--- src/rtl/pll_rst_seq_pkg.sv ---
// Shared definitions for the PLL reset sequencer: FSM state encoding and
// constant-function helpers used to size internal counters.
package pll_rst_seq_pkg;

  typedef enum logic [1:0] {
    PLL_RST   = 2'd0,
    WAIT_LOCK = 2'd1,
    STABLE    = 2'd2,
    RUN       = 2'd3
  } state_e;

  // Ceiling log2; returns 0 for values 0 and 1.
  function automatic int unsigned clog2(input int unsigned value);
    int unsigned res;
    res = 0;
    for (int unsigned i = 0; i < 32; i++) begin
      if ((64'd1 << i) < 64'(value)) res = i + 1;
    end
    return res;
  endfunction

  function automatic int unsigned max3(input int unsigned a, input int unsigned b,
                                       input int unsigned c);
    int unsigned m;
    m = a;
    if (b > m) m = b;
    if (c > m) m = c;
    return m;
  endfunction

endpackage

--- src/rtl/pll_rst_seq_sync2.sv ---
// Two-flop synchroniser with asynchronous active-low reset.
module sync2 (
  input  logic i_clk,
  input  logic i_rst_n,
  input  logic i_d,
  output logic o_q
);

  logic r_meta;
  logic r_sync;

  // Shift the asynchronous input through two flops.
  always_ff @(posedge i_clk or negedge i_rst_n) begin
    if (!i_rst_n) begin
      r_meta <= 1'b0;
      r_sync <= 1'b0;
    end else begin
      r_meta <= i_d;
      r_sync <= r_meta;
    end
  end

  assign o_q = r_sync;

endmodule

--- src/rtl/pll_rst_seq.sv ---
// PLL reset sequencer: pulses PLL RESETB, waits for a stable lock, then
// releases the system reset and generates divided clock enables.
module pll_rst_seq
  import pll_rst_seq_pkg::*;
#(
  parameter int unsigned           PLL_RST_CYCLES = 16,
  parameter int unsigned           LOCK_TIMEOUT   = 65536,
  parameter int unsigned           LOCK_STABLE    = 1024,
  parameter int unsigned           N_CE           = 2,
  parameter int unsigned           DIV_W          = 8,
  parameter logic [N_CE*DIV_W-1:0] CE_DIVS        = {8'd2, 8'd1}
) (
  input  logic            clock_in,
  input  logic            reset_n,
  input  logic            pll_lock,
  output logic            pll_resetb,
  output logic            rst_out_n,
  output logic [N_CE-1:0] ce,
  output logic [1:0]      state,
  output logic [7:0]      retries
);

  localparam int unsigned MAX_CYC = max3(PLL_RST_CYCLES, LOCK_TIMEOUT, LOCK_STABLE);
  localparam int unsigned CNT_W   = (clog2(MAX_CYC) < 1) ? 1 : clog2(MAX_CYC);

  localparam logic [CNT_W-1:0] RST_LAST     = CNT_W'(PLL_RST_CYCLES - 1);
  localparam logic [CNT_W-1:0] TIMEOUT_LAST = CNT_W'(LOCK_TIMEOUT - 1);
  localparam logic [CNT_W-1:0] STABLE_LAST  = CNT_W'(LOCK_STABLE - 1);

  localparam logic [1:0] S_PLL_RST   = PLL_RST;
  localparam logic [1:0] S_WAIT_LOCK = WAIT_LOCK;
  localparam logic [1:0] S_STABLE    = STABLE;
  localparam logic [1:0] S_RUN       = RUN;

  logic             w_lock_s;
  logic [1:0]       r_state;
  logic [1:0]       w_state_d;
  logic [CNT_W-1:0] r_cnt;
  logic [CNT_W-1:0] w_cnt_d;
  logic [7:0]       r_retries;
  logic [7:0]       w_retries_d;
  logic             w_retry_evt;

  sync2 u_sync_lock (
    .i_clk  (clock_in),
    .i_rst_n(reset_n),
    .i_d    (pll_lock),
    .o_q    (w_lock_s)
  );

  // Next-state, cycle counter and retry-event decode.
  always_comb begin
    w_state_d   = r_state;
    w_cnt_d     = r_cnt + 1'b1;
    w_retry_evt = 1'b0;
    case (r_state)
      S_PLL_RST: begin
        if (r_cnt == RST_LAST) begin
          w_state_d = S_WAIT_LOCK;
          w_cnt_d   = '0;
        end
      end
      S_WAIT_LOCK: begin
        if (w_lock_s) begin
          w_state_d = S_STABLE;
          w_cnt_d   = '0;
        end else if (r_cnt == TIMEOUT_LAST) begin
          w_state_d   = S_PLL_RST;
          w_cnt_d     = '0;
          w_retry_evt = 1'b1;
        end
      end
      S_STABLE: begin
        // A lock drop here is treated as a glitch: back to waiting, no retry.
        if (!w_lock_s) begin
          w_state_d = S_WAIT_LOCK;
          w_cnt_d   = '0;
        end else if (r_cnt == STABLE_LAST) begin
          w_state_d = S_RUN;
          w_cnt_d   = '0;
        end
      end
      default: begin
        w_cnt_d = '0;
        if (!w_lock_s) begin
          w_state_d   = S_PLL_RST;
          w_retry_evt = 1'b1;
        end
      end
    endcase
  end

  // Saturating retry counter next value.
  always_comb begin
    w_retries_d = r_retries;
    if (w_retry_evt && (r_retries != 8'hFF)) w_retries_d = r_retries + 8'd1;
  end

  // FSM, cycle counter and retry registers.
  always_ff @(posedge clock_in or negedge reset_n) begin
    if (!reset_n) begin
      r_state   <= S_PLL_RST;
      r_cnt     <= '0;
      r_retries <= 8'd0;
    end else begin
      r_state   <= w_state_d;
      r_cnt     <= w_cnt_d;
      r_retries <= w_retries_d;
    end
  end

  for (genvar gi = 0; gi < N_CE; gi++) begin : g_ce
    localparam logic [DIV_W-1:0] DIV_RAW = CE_DIVS[gi*DIV_W +: DIV_W];
    // A zero divisor behaves as divide-by-one.
    localparam logic [DIV_W-1:0] DIV_LAST = (DIV_RAW == '0) ? '0 : DIV_RAW - 1'b1;

    logic [DIV_W-1:0] r_div_cnt;

    // Count RUN cycles modulo the divisor; held at zero outside RUN.
    always_ff @(posedge clock_in or negedge reset_n) begin
      if (!reset_n) begin
        r_div_cnt <= '0;
      end else if ((r_state == S_RUN) && (w_state_d == S_RUN)) begin
        r_div_cnt <= (r_div_cnt == DIV_LAST) ? '0 : r_div_cnt + 1'b1;
      end else begin
        r_div_cnt <= '0;
      end
    end

    assign ce[gi] = (r_state == S_RUN) && (r_div_cnt == DIV_LAST);
  end

  assign pll_resetb = (r_state != S_PLL_RST);
  assign rst_out_n  = (r_state == S_RUN);
  assign state      = r_state;
  assign retries    = r_retries;

endmodule

--- config.mk ---
export PLATFORM = ihp-sg13g2
export DESIGN_NAME = pll_rst_seq
export DESIGN_NICKNAME = d
export VERILOG_FILES = /design/src/rtl/pll_rst_seq_pkg.sv /design/src/rtl/pll_rst_seq_sync2.sv /design/src/rtl/pll_rst_seq.sv
export SDC_FILE = /design/constraint.sdc
export NUM_CORES = 1
export LEC_CHECK = 0
export BUFFER_PORTS_ARGS = -buffer_cell sg13g2_buf_1
export CAP_MARGIN = 20
export CORE_ASPECT_RATIO = 1.2
export CORE_MARGIN = 24
export CORE_UTILIZATION = 58
export CTS_CLUSTER_SIZE = 8
export DETAILED_ROUTE_END_ITERATION = 10
export PLACE_DENSITY_LB_ADDON = 0.1
export SETUP_SLACK_MARGIN = 0.2
export SLEW_MARGIN = 20
export SYNTH_ARGS = -nofsm -noshare
export SYNTH_HDL_FRONTEND = slang
export SYNTH_SLANG_ARGS = --single-unit
--- constraint.sdc ---
create_clock -name clock_in -period 1.7 [get_ports clock_in]
set_clock_uncertainty 0.05 [all_clocks]
set_input_delay 0.085 -clock clock_in [delete_from_list [all_inputs] [get_ports clock_in]]
set_output_delay 0.085 -clock clock_in [all_outputs]
set_load 0.005 [all_outputs]
==> results of run 1 <==
==> logic make-up (layout without fill, tap and decap cells) <==
group,count (synthesis),count (layout),synth area share
xor gates and xnor gates,31,31,0.120
muxes,2,2,0.00965
and+or+nand+nor,107,107,0.248
AOI/OAI and AO/OA,12,12,0.0323
DFF,44,44,0.573
buffers and inverters,11,50,0.0174
==> power breakdown <==
part / switching, W / internal, W
sequential: 0.0000742 / 0.00154
clock: 0.000211 / 0.000201
combinational: 0.000137 / 0.000113
total: 0.000423 / 0.00185
==> cell usage after synthesis, drive strengths merged <==
cell	count
nor2	37
o21ai	2
xnor2	8
nor2b	2
and4	1
nor3	3
or2	1
inv	8
nand2	21
buf	3
and2	5
nor4	5
dfrbpq	44
xor2	23
a21o	2
or4	2
nand4	11
a21oi	8
nand3	13
mux2	2
nand3b	3
nand2b	3
==> state kept, by name, indices dropped and copies added, names as in the netlist <==
name                cells
u_sync_lock.o_q         1
g_ce.r_div_cnt         16
retries                 8
state                   2
u_sync_lock.r_meta      1
r_cnt                  16
==> final timing paths <==
path | start | end | slack, ns
setup / recovery | r_cnt[0] | r_cnt[15] | 0.35
hold / removal | reset_n | u_sync_lock.o_q | 0.11
setup reg to reg | r_cnt[0] | r_cnt[15] | 0.35
hold reg to reg | u_sync_lock.r_meta | u_sync_lock.o_q | 0.15
max in group asynchronous | reset_n | g_ce[1].r_div_cnt[2] | 0.98
min in group clock_in | u_sync_lock.r_meta | u_sync_lock.o_q | 0.15
==> cell usage in the layout (no fill, tap or decap), drive strengths merged <==
cell type    netlist  routed
and2               5       5
xor2              23      23
xnor2              8       8
dlygate4sd3        0       1
or2                1       1
a21o               2       2
dfrbpq            44      44
nor2b              2       2
mux2               2       2
o21ai              2       2
nand2b             3       3
nor3               3       3
nor4               5       5
or4                2       2
buf                3      37
a21oi              8       8
nand3b             3       3
nand4             11      11
nand3             13      13
nand2             21      21
inv                8      12
nor2              37      37
and4               1       1
==> metal layers <==
layer / up-vias / track usage
Metal4: 0 / 0
Metal5: - / 0
Metal2: 622 / 0.132
Metal1: 812 / -
Metal3: 18 / 0.0691
==> metrics by stage <==
step / cells / total power (W) / hold slack (ns)
after global placement: 231 / 0.00187 / 0.122
final: 246 / 0.00228 / 0.115
after detailed placement: 231 / 0.00188 / 0.121
after floorplan: 207 / 0.00178 / 0.0672
after CTS: 245 / 0.00230 / 0.112
after global routing: 246 / 0.00237 / 0.114
==> repair_timing <==
action,CTS,global route
endpoints found under the hold margin,1,0
hold buffers,1,0
setup endpoints to repair,0,7
setup buffers,0,1
==> layout make-up <==
type / count / area (sq um) / area share
flip-flops and latches: 44 / 2160 / 0.523
inverters: 8 / 43.5 / 0.0106
repair buffers: 29 / 227 / 0.0551
multi-input cells: 152 / 1540 / 0.374
clock buffers: 9 / 131 / 0.0317
clock inverters: 4 / 21.8 / 0.00529
==> impl_metrics.yaml, run 1 <==
status:
  status: "finished clean"
cts:
  h-tree-depth: 3
  clkSinkCount: 44
  cts_buffers: 9
  path_clk_slew_ns: 0.04
  cts_root_buf: "buf_4"
  cts_resized: 0
  clk_latency_ns: 0.22
  clockBufferDepth: 2
  cts_tree: "done"
setup_path:
  crit_path_max_fanout: 8
  slowest_stage: "nand4_1"
  rr_worst_depth: 6
  cp_top_family: "simple AND/OR/NAND/NOR gates"
  required_ns: 1.75
  cpPeakStageDelay_ns: 0.26
  crit_arrival_ns: 1.40
  worst-path-stages: 6
  crit_path_frequent_cell: "nand4_1"
  crit_path_start_kind: "register"
  worst_setup_path_end_kind: "register"
  worstSetupPathType: "register to register"
  path_cells: "nand4_1 > nor3_2 > buf_1 > nand4_1 > xor2_1 > nor2_1"
  crit_buf_inv: 1
cells_and_area:
  area_growth_pct: 9.50
  design_area_sq_um: 4120
  post_route_cells_drive_above_1_share: 0.0528
  final_nets: 247
  n_antenna_cell: 0
  n_fill_cell: 278
  fin_util: 0.674
route:
  drt-vias-per-instance: 5.90
  metal3WireLength_mm: 2.02
  drt-total-wl_mm: 5.27
  drtAntennaViolNets: 0
  wl_metal4_um: 68
  vias: 1452
  drt_iter0_markers: 91
  wl_metal2_mm: 3.19
  first_pass_iters: 4
  wl_per_cell_um: 21.4
  route.detailed.drc: 0
  highest_layer: "Metal4"
timing:
  tns_ns: 0
  fmax_mhz: 740
  final-hold-violation-count: 0
  tightest_slew_ns: 0.269
  finalCriticalPeriod_ns: 1.35
  fanout_violations: 0
  fin_ws_ns: 0.349
  slew-limit-headroom: 0.893
  slew_violations: 0
  setup_violations: 0
  rsz0062_at_grt: "no"
  finalCritPeriodShare: 0.795
pwr:
  power.density_nw_per_um2: 553
  p_leak_nw: 145
  ir_worst_vdd_mv: 6.44
yosys:
  yosysSeqAreaShare: 0.573
  ys.warnings.count: 1
  syn-num-nets: 210
  synth_top_area_share: 0.573
  syn_inst: 207
  ys_ff_latch: 44
  postSynthAreaPerCell_sq_um: 18.2
  synth.distinct_cells: 25
  syn_area_sq_um: 3760
  netlist.top_cell.by_area: "dfrbpq_1"
  synthTopCellsByArea: "dfrbpq_1 (57%), xor2_1 (8.9%), nor2_1 (6.9%)"
run:
  cap_viol_max_count: 0
floorplanning:
  io_pins: 17
  die_y_um: 136
  tapCellCount: 0
  start_util: 0.616
  std_cell_rows: 22
  die_area_sq_um: 16600
  die_w_um: 122
  core_sq_um: 6110
global_route:
  antenna_found_initial: 0
  grt_first_pass_wirelength_mm: 8.86
  grt_pass1_vias: 1509
  grt_max_degree: 9
  grt.total_usage: 0.0484
  overflow: 0
worst_hold_path:
  hold_class: "input pin to asynchronous set/reset pin"
placed_design:
  gp_congestion: 0.457
  place_area_sq_um: 3940
  io_buffers: 16
  dp_slack_ns: 0.237
  dp_hpwl_mm: 4.09
(Power assumes the default switching activity.)
==> run 2, diff against run 1 <==
Clock period 1.7 ns to 1.38 ns, I/O delays scaled along.
==> impl_metrics.yaml, run 2 (synthesis gave the netlist of run 1 again) <==
status:
  status: "finished clean"
global_route:
  grt.total_usage: 0.0515
  overflow: 0
  grt_first_pass_wirelength_mm: 9.40
  antenna_found_initial: 0
  grt_max_degree: 9
  grt_pass1_vias: 1576
cells_and_area:
  n_fill_cell: 266
  n_antenna_cell: 0
  seqCellArea_sq_um: 2190
  post_route_cells_drive_above_1_share: 0.202
  area_growth_pct: 19.0
  multi_input_area_sq_um: 1630
  final_nets: 273
  most-common-layout-cells: "buf_1 (45), nor2_1 (34), dfrbpq_1 (25)"
  mostFrequentLayoutCell: "buf_1"
setup_path:
  crit_path_start_kind: "register"
  cpPeakStageDelay_ns: 0.21
  worstSetupPathType: "register to register"
  worst_setup_path_end_kind: "register"
  crit_path_max_fanout: 4
  path_cells: "nand4_1 > nor3_2 > buf_2 > nand2_2 > a21oi_2 > mux2_1"
  slowest_stage: "dfrbpq_2"
  crit_arrival_ns: 1.25
  required_ns: 1.44
route:
  drt-vias-per-instance: 5.85
  first_pass_iters: 4
  route.detailed.drc: 0
  vias: 1591
  wl_per_cell_um: 21.9
  drt_iter0_markers: 71
  metal3WireLength_mm: 2.28
  wl_metal2_mm: 3.45
  drtAntennaViolNets: 0
  wl_metal4_um: 232
  drt-total-wl_mm: 5.97
placed_design:
  io_buffers: 16
  dp_hpwl_mm: 4.26
  gp_congestion: 0.479
run:
  cap_viol_max_count: 0
floorplanning:
  tapCellCount: 0
  io_pins: 17
  die_y_um: 136
  core_sq_um: 6110
  std_cell_rows: 22
  start_util: 0.616
  die_area_sq_um: 16600
  die_w_um: 122
timing:
  finalCriticalPeriod_ns: 1.18
  fanout_violations: 0
  final-hold-violation-count: 0
  tightest_slew_ns: 0.231
  setup_violations: 0
  tns_ns: 0
  finalCritPeriodShare: 0.858
  slew-limit-headroom: 0.908
  slew_violations: 0
  rsz0062_at_grt: "yes"
  fmax_mhz: 844
cts:
  cts_tree: "done"
  clockBufferDepth: 2
  cts_buffers: 9
  h-tree-depth: 3
  clk_latency_ns: 0.22
  clkSinkCount: 44
  path_clk_slew_ns: 0.05
  cts_root_buf: "buf_4"
pwr:
  p_leak_nw: 127
  ir_worst_vdd_mv: 4.23
  power.density_nw_per_um2: 647
  p_total_w: 0.00290
worst_hold_path:
  hold_class: "register to register"
[run 2: cell types whose count changed in the layout (fill, tap and decap cells not counted), sizes merged]
| cell | previous run | this run |
|---|---|---|
| dlygate4sd3 | 1 | 2 |
| buf | 37 | 62 |
[run 2: worst max-delay path, delay by kind of cell, from the launching register on]
kind                   cells  cell delay [ns]
flip-flops                 1             0.21
buffers and inverters      1             0.12
multiplexers               1             0.18
AO/OA/AOI/OAI              1             0.09
AND/OR/NAND/NOR            3             0.43
[run 2: report_power, final]
group	internal, W	switching [W]
Clock	0.000248	0.000275
Sequential	0.00192	0.0000809
Combinational	0.000178	0.000201
[run 2: path summary, 6_finish.rpt]
kind	from	to	slack [ns]	depth (start not counted)
hold / removal	u_sync_lock.r_meta	u_sync_lock.o_q	0.15	0
max in group asynchronous	reset_n	retries[0]	0.38	4
hold reg to reg	u_sync_lock.r_meta	u_sync_lock.o_q	0.15	0
setup / recovery	r_cnt[7]	retries[6]	0.20	6
setup reg to reg	r_cnt[7]	retries[6]	0.20	6
min in group asynchronous	reset_n	u_sync_lock.r_meta	0.34	2
[run 2: through the flow]
| stage | hold slack (ns) | setup slack [ns] | area [sq um] | utilization | instances |
|---|---|---|---|---|---|
| floorplan | 0.0512 | 0.201 | 3770 | - | 207 |
| global placement | 0.105 | 0.162 | 3980 | 0.651 | 235 |
| detailed placement | 0.104 | 0.102 | 3980 | 0.651 | 235 |
| CTS | 0.152 | 0.204 | 4240 | 0.694 | 258 |
| global route | 0.160 | 0.119 | 4480 | 0.733 | 272 |
| finish | 0.151 | 0.196 | 4480 | 0.733 | 272 |
[run 2: what timing repair did]
item / 4_1_cts / 5_1_grt
resized for setup: 6 / 31
hold endpoints to repair: 2 / 0
endpoints found under the setup margin: 12 / 29
pin swaps: 7 / 15
cloned: 0 / 0
setup buffers: 8 / 14
hold buffers: 2 / 0
[run 2: layer usage]
layer | vias up | GRT usage | share of wire
Metal1 | 854 | - | -
Metal2 | 700 | 0.140 | 0.58
Metal3 | 35 | 0.0711 | 0.38
Metal4 | 2 | 0.00347 | 0.039
Metal5 | - | 0 | 0.00034
[run 2: cell type report]
type / count / area share
clock inverter: 4 / 0.00486
sequential: 44 / 0.489
inverter: 8 / 0.00973
multi-input combinational: 152 / 0.365
clock buffer: 9 / 0.0292
timing repair buffer: 55 / 0.102
==> run 3, diff against run 2 <==
Settings changed: CTS_CLUSTER_SIZE 8 to 5, RECOVER_POWER from default to 100.
==> impl_metrics.yaml, run 3 (synthesis gave the netlist of run 1 again) <==
status:
  status: "finished clean"
floorplanning:
  die_w_um: 122
  start_util: 0.616
  std_cell_rows: 22
  io_pins: 17
  die_y_um: 136
  die_area_sq_um: 16600
  core_sq_um: 6110
  tapCellCount: 0
setup_path:
  crit_arrival_ns: 1.27
  critPathLaunch: "r_cnt[3]"
  critPathCapture: "retries[1]"
  crit_path_start_kind: "register"
  worstSetupPathType: "register to register"
  crit_path_max_fanout: 6
  worst_setup_path_end_kind: "register"
  worstReg2RegEnd: "retries[1]"
  r2r_slack_ns: 0.16
  rr_worst_depth: 7
  required_ns: 1.43
  timing.rr.start: "r_cnt[3]"
route:
  highest_layer: "Metal4"
  drtAntennaViolNets: 0
  wl_metal4_um: 152
  drt_iter0_markers: 85
  drt-total-wl_mm: 5.97
  wl_metal2_mm: 3.48
  first_pass_iters: 4
  wl_per_cell_um: 21.9
  route.detailed.drc: 0
  drt-vias-per-instance: 5.88
  metal3WireLength_mm: 2.34
  vias: 1598
timing:
  tightest_slew_ns: 0.234
  finalCritPeriodShare: 0.881
  setup_violations: 0
  fmax_mhz: 822
  rsz0062_at_grt: "yes"
  slew_violations: 0
  slew-limit-headroom: 0.907
  fanout_violations: 0
  finalCriticalPeriod_ns: 1.22
  fin_ws_ns: 0.164
  tns_ns: 0
  final-hold-violation-count: 0
  whs_ns: 0.155
cells_and_area:
  fin_util: 0.719
  area_growth_pct: 16.7
  design_area_sq_um: 4390
  most-common-layout-cells: "buf_1 (50), nor2_1 (37), dfrbpq_1 (30)"
  n_antenna_cell: 0
  final_nets: 273
  n_fill_cell: 285
  post_route_cells_drive_above_1_share: 0.125
  mostFrequentLayoutCell: "buf_1"
placed_design:
  dp_slack_ns: 0.102
  io_buffers: 16
  place_area_sq_um: 3980
  dp_hpwl_mm: 4.26
  gp_congestion: 0.479
global_route:
  overflow: 0
  grt_pass1_vias: 1576
  grt.total_usage: 0.0515
  grt_max_degree: 9
  antenna_found_initial: 0
  grt_first_pass_wirelength_mm: 9.40
cts:
  path_clk_slew_ns: 0.04
  h-tree-depth: 3
  cts_buffers: 9
  cts_tree: "done"
  clk_latency_ns: 0.23
  cts_root_buf: "buf_4"
  clockBufferDepth: 2
  clkSinkCount: 44
worst_hold_path:
  hold_class: "register to register"
  hold_start: "u_sync_lock.r_meta"
run:
  cap_viol_max_count: 0
pwr:
  power.density_nw_per_um2: 657
  p_leak_nw: 127
  ir_worst_vdd_mv: 4.25
==> run 3: cell types whose count changed in the layout (fill, tap and decap cells not counted) <==
cell	before	now
a21oi_1	2	7
a21oi_2	6	1
buf_1	45	50
buf_2	5	1
buf_4	11	10
dfrbpq_1	25	30
dfrbpq_2	19	14
nand2_1	17	18
nand2_2	4	3
nor2_1	34	37
nor2_2	3	0
nor4_1	2	4
nor4_2	3	1
==> run 3: timing repair <==
action                     in CTS  in global routing
setup buffers                   8                 14
gates resized for setup         6                 31
hold endpoints to repair        2                  0
setup endpoints to repair      12                 29
hold buffers                    2                  0
pin swaps                       7                 15
==> run 3: metal layers <==
| layer | GRT usage | vias to the layer above |
|---|---|---|
| Metal5 | 0 | - |
| Metal4 | 0.00347 | 0 |
| Metal3 | 0.0711 | 26 |
| Metal2 | 0.140 | 712 |
| Metal1 | - | 860 |
==> run 3: worst max-delay path, stage by stage (launching register included) <==
cell and delay (ns):
dfrbpq_1 0.19, nand4_1 0.11, buf_1 0.12, nor2_1 0.11
nand4_1 0.14, buf_4 0.12, a21oi_1 0.12, xor2_1 0.13
==> run 3: stage by stage <==
stage | instances | power [W]
6_report | 272 | 0.00288
5_1_grt | 272 | 0.00300
4_1_cts | 258 | 0.00287
3_5_place_dp | 235 | 0.00233
3_3_place_gp | 235 | 0.00231
2_1_floorplan | 207 | 0.00219
==> run 3: final cells by class <==
class	instances	area (sq um)	share of cell area
timing repair buffer	55	443	0.101
multi-input combinational	152	1570	0.358
clock inverter	4	21.8	0.00496
clock buffer	9	131	0.0298
sequential	44	2180	0.497
inverter	8	43.5	0.00992
==> run 3: power by group <==
part	switching [W]	internal [W]
Combinational	0.000194	0.000175
Clock	0.000277	0.000248
Sequential	0.0000816	0.00191
==> run 3: worst min path at each step <==
stage	endpoint	slack [ns]	cells after the start
2_1_floorplan	u_sync_lock.r_meta	0.05	0
6_report	u_sync_lock.o_q	0.15	0
4_1_cts	u_sync_lock.o_q	0.15	0
5_1_grt	u_sync_lock.o_q	0.16	0
3_3_place_gp	u_sync_lock.r_meta	0.11	1
3_5_place_dp	u_sync_lock.r_meta	0.10	1
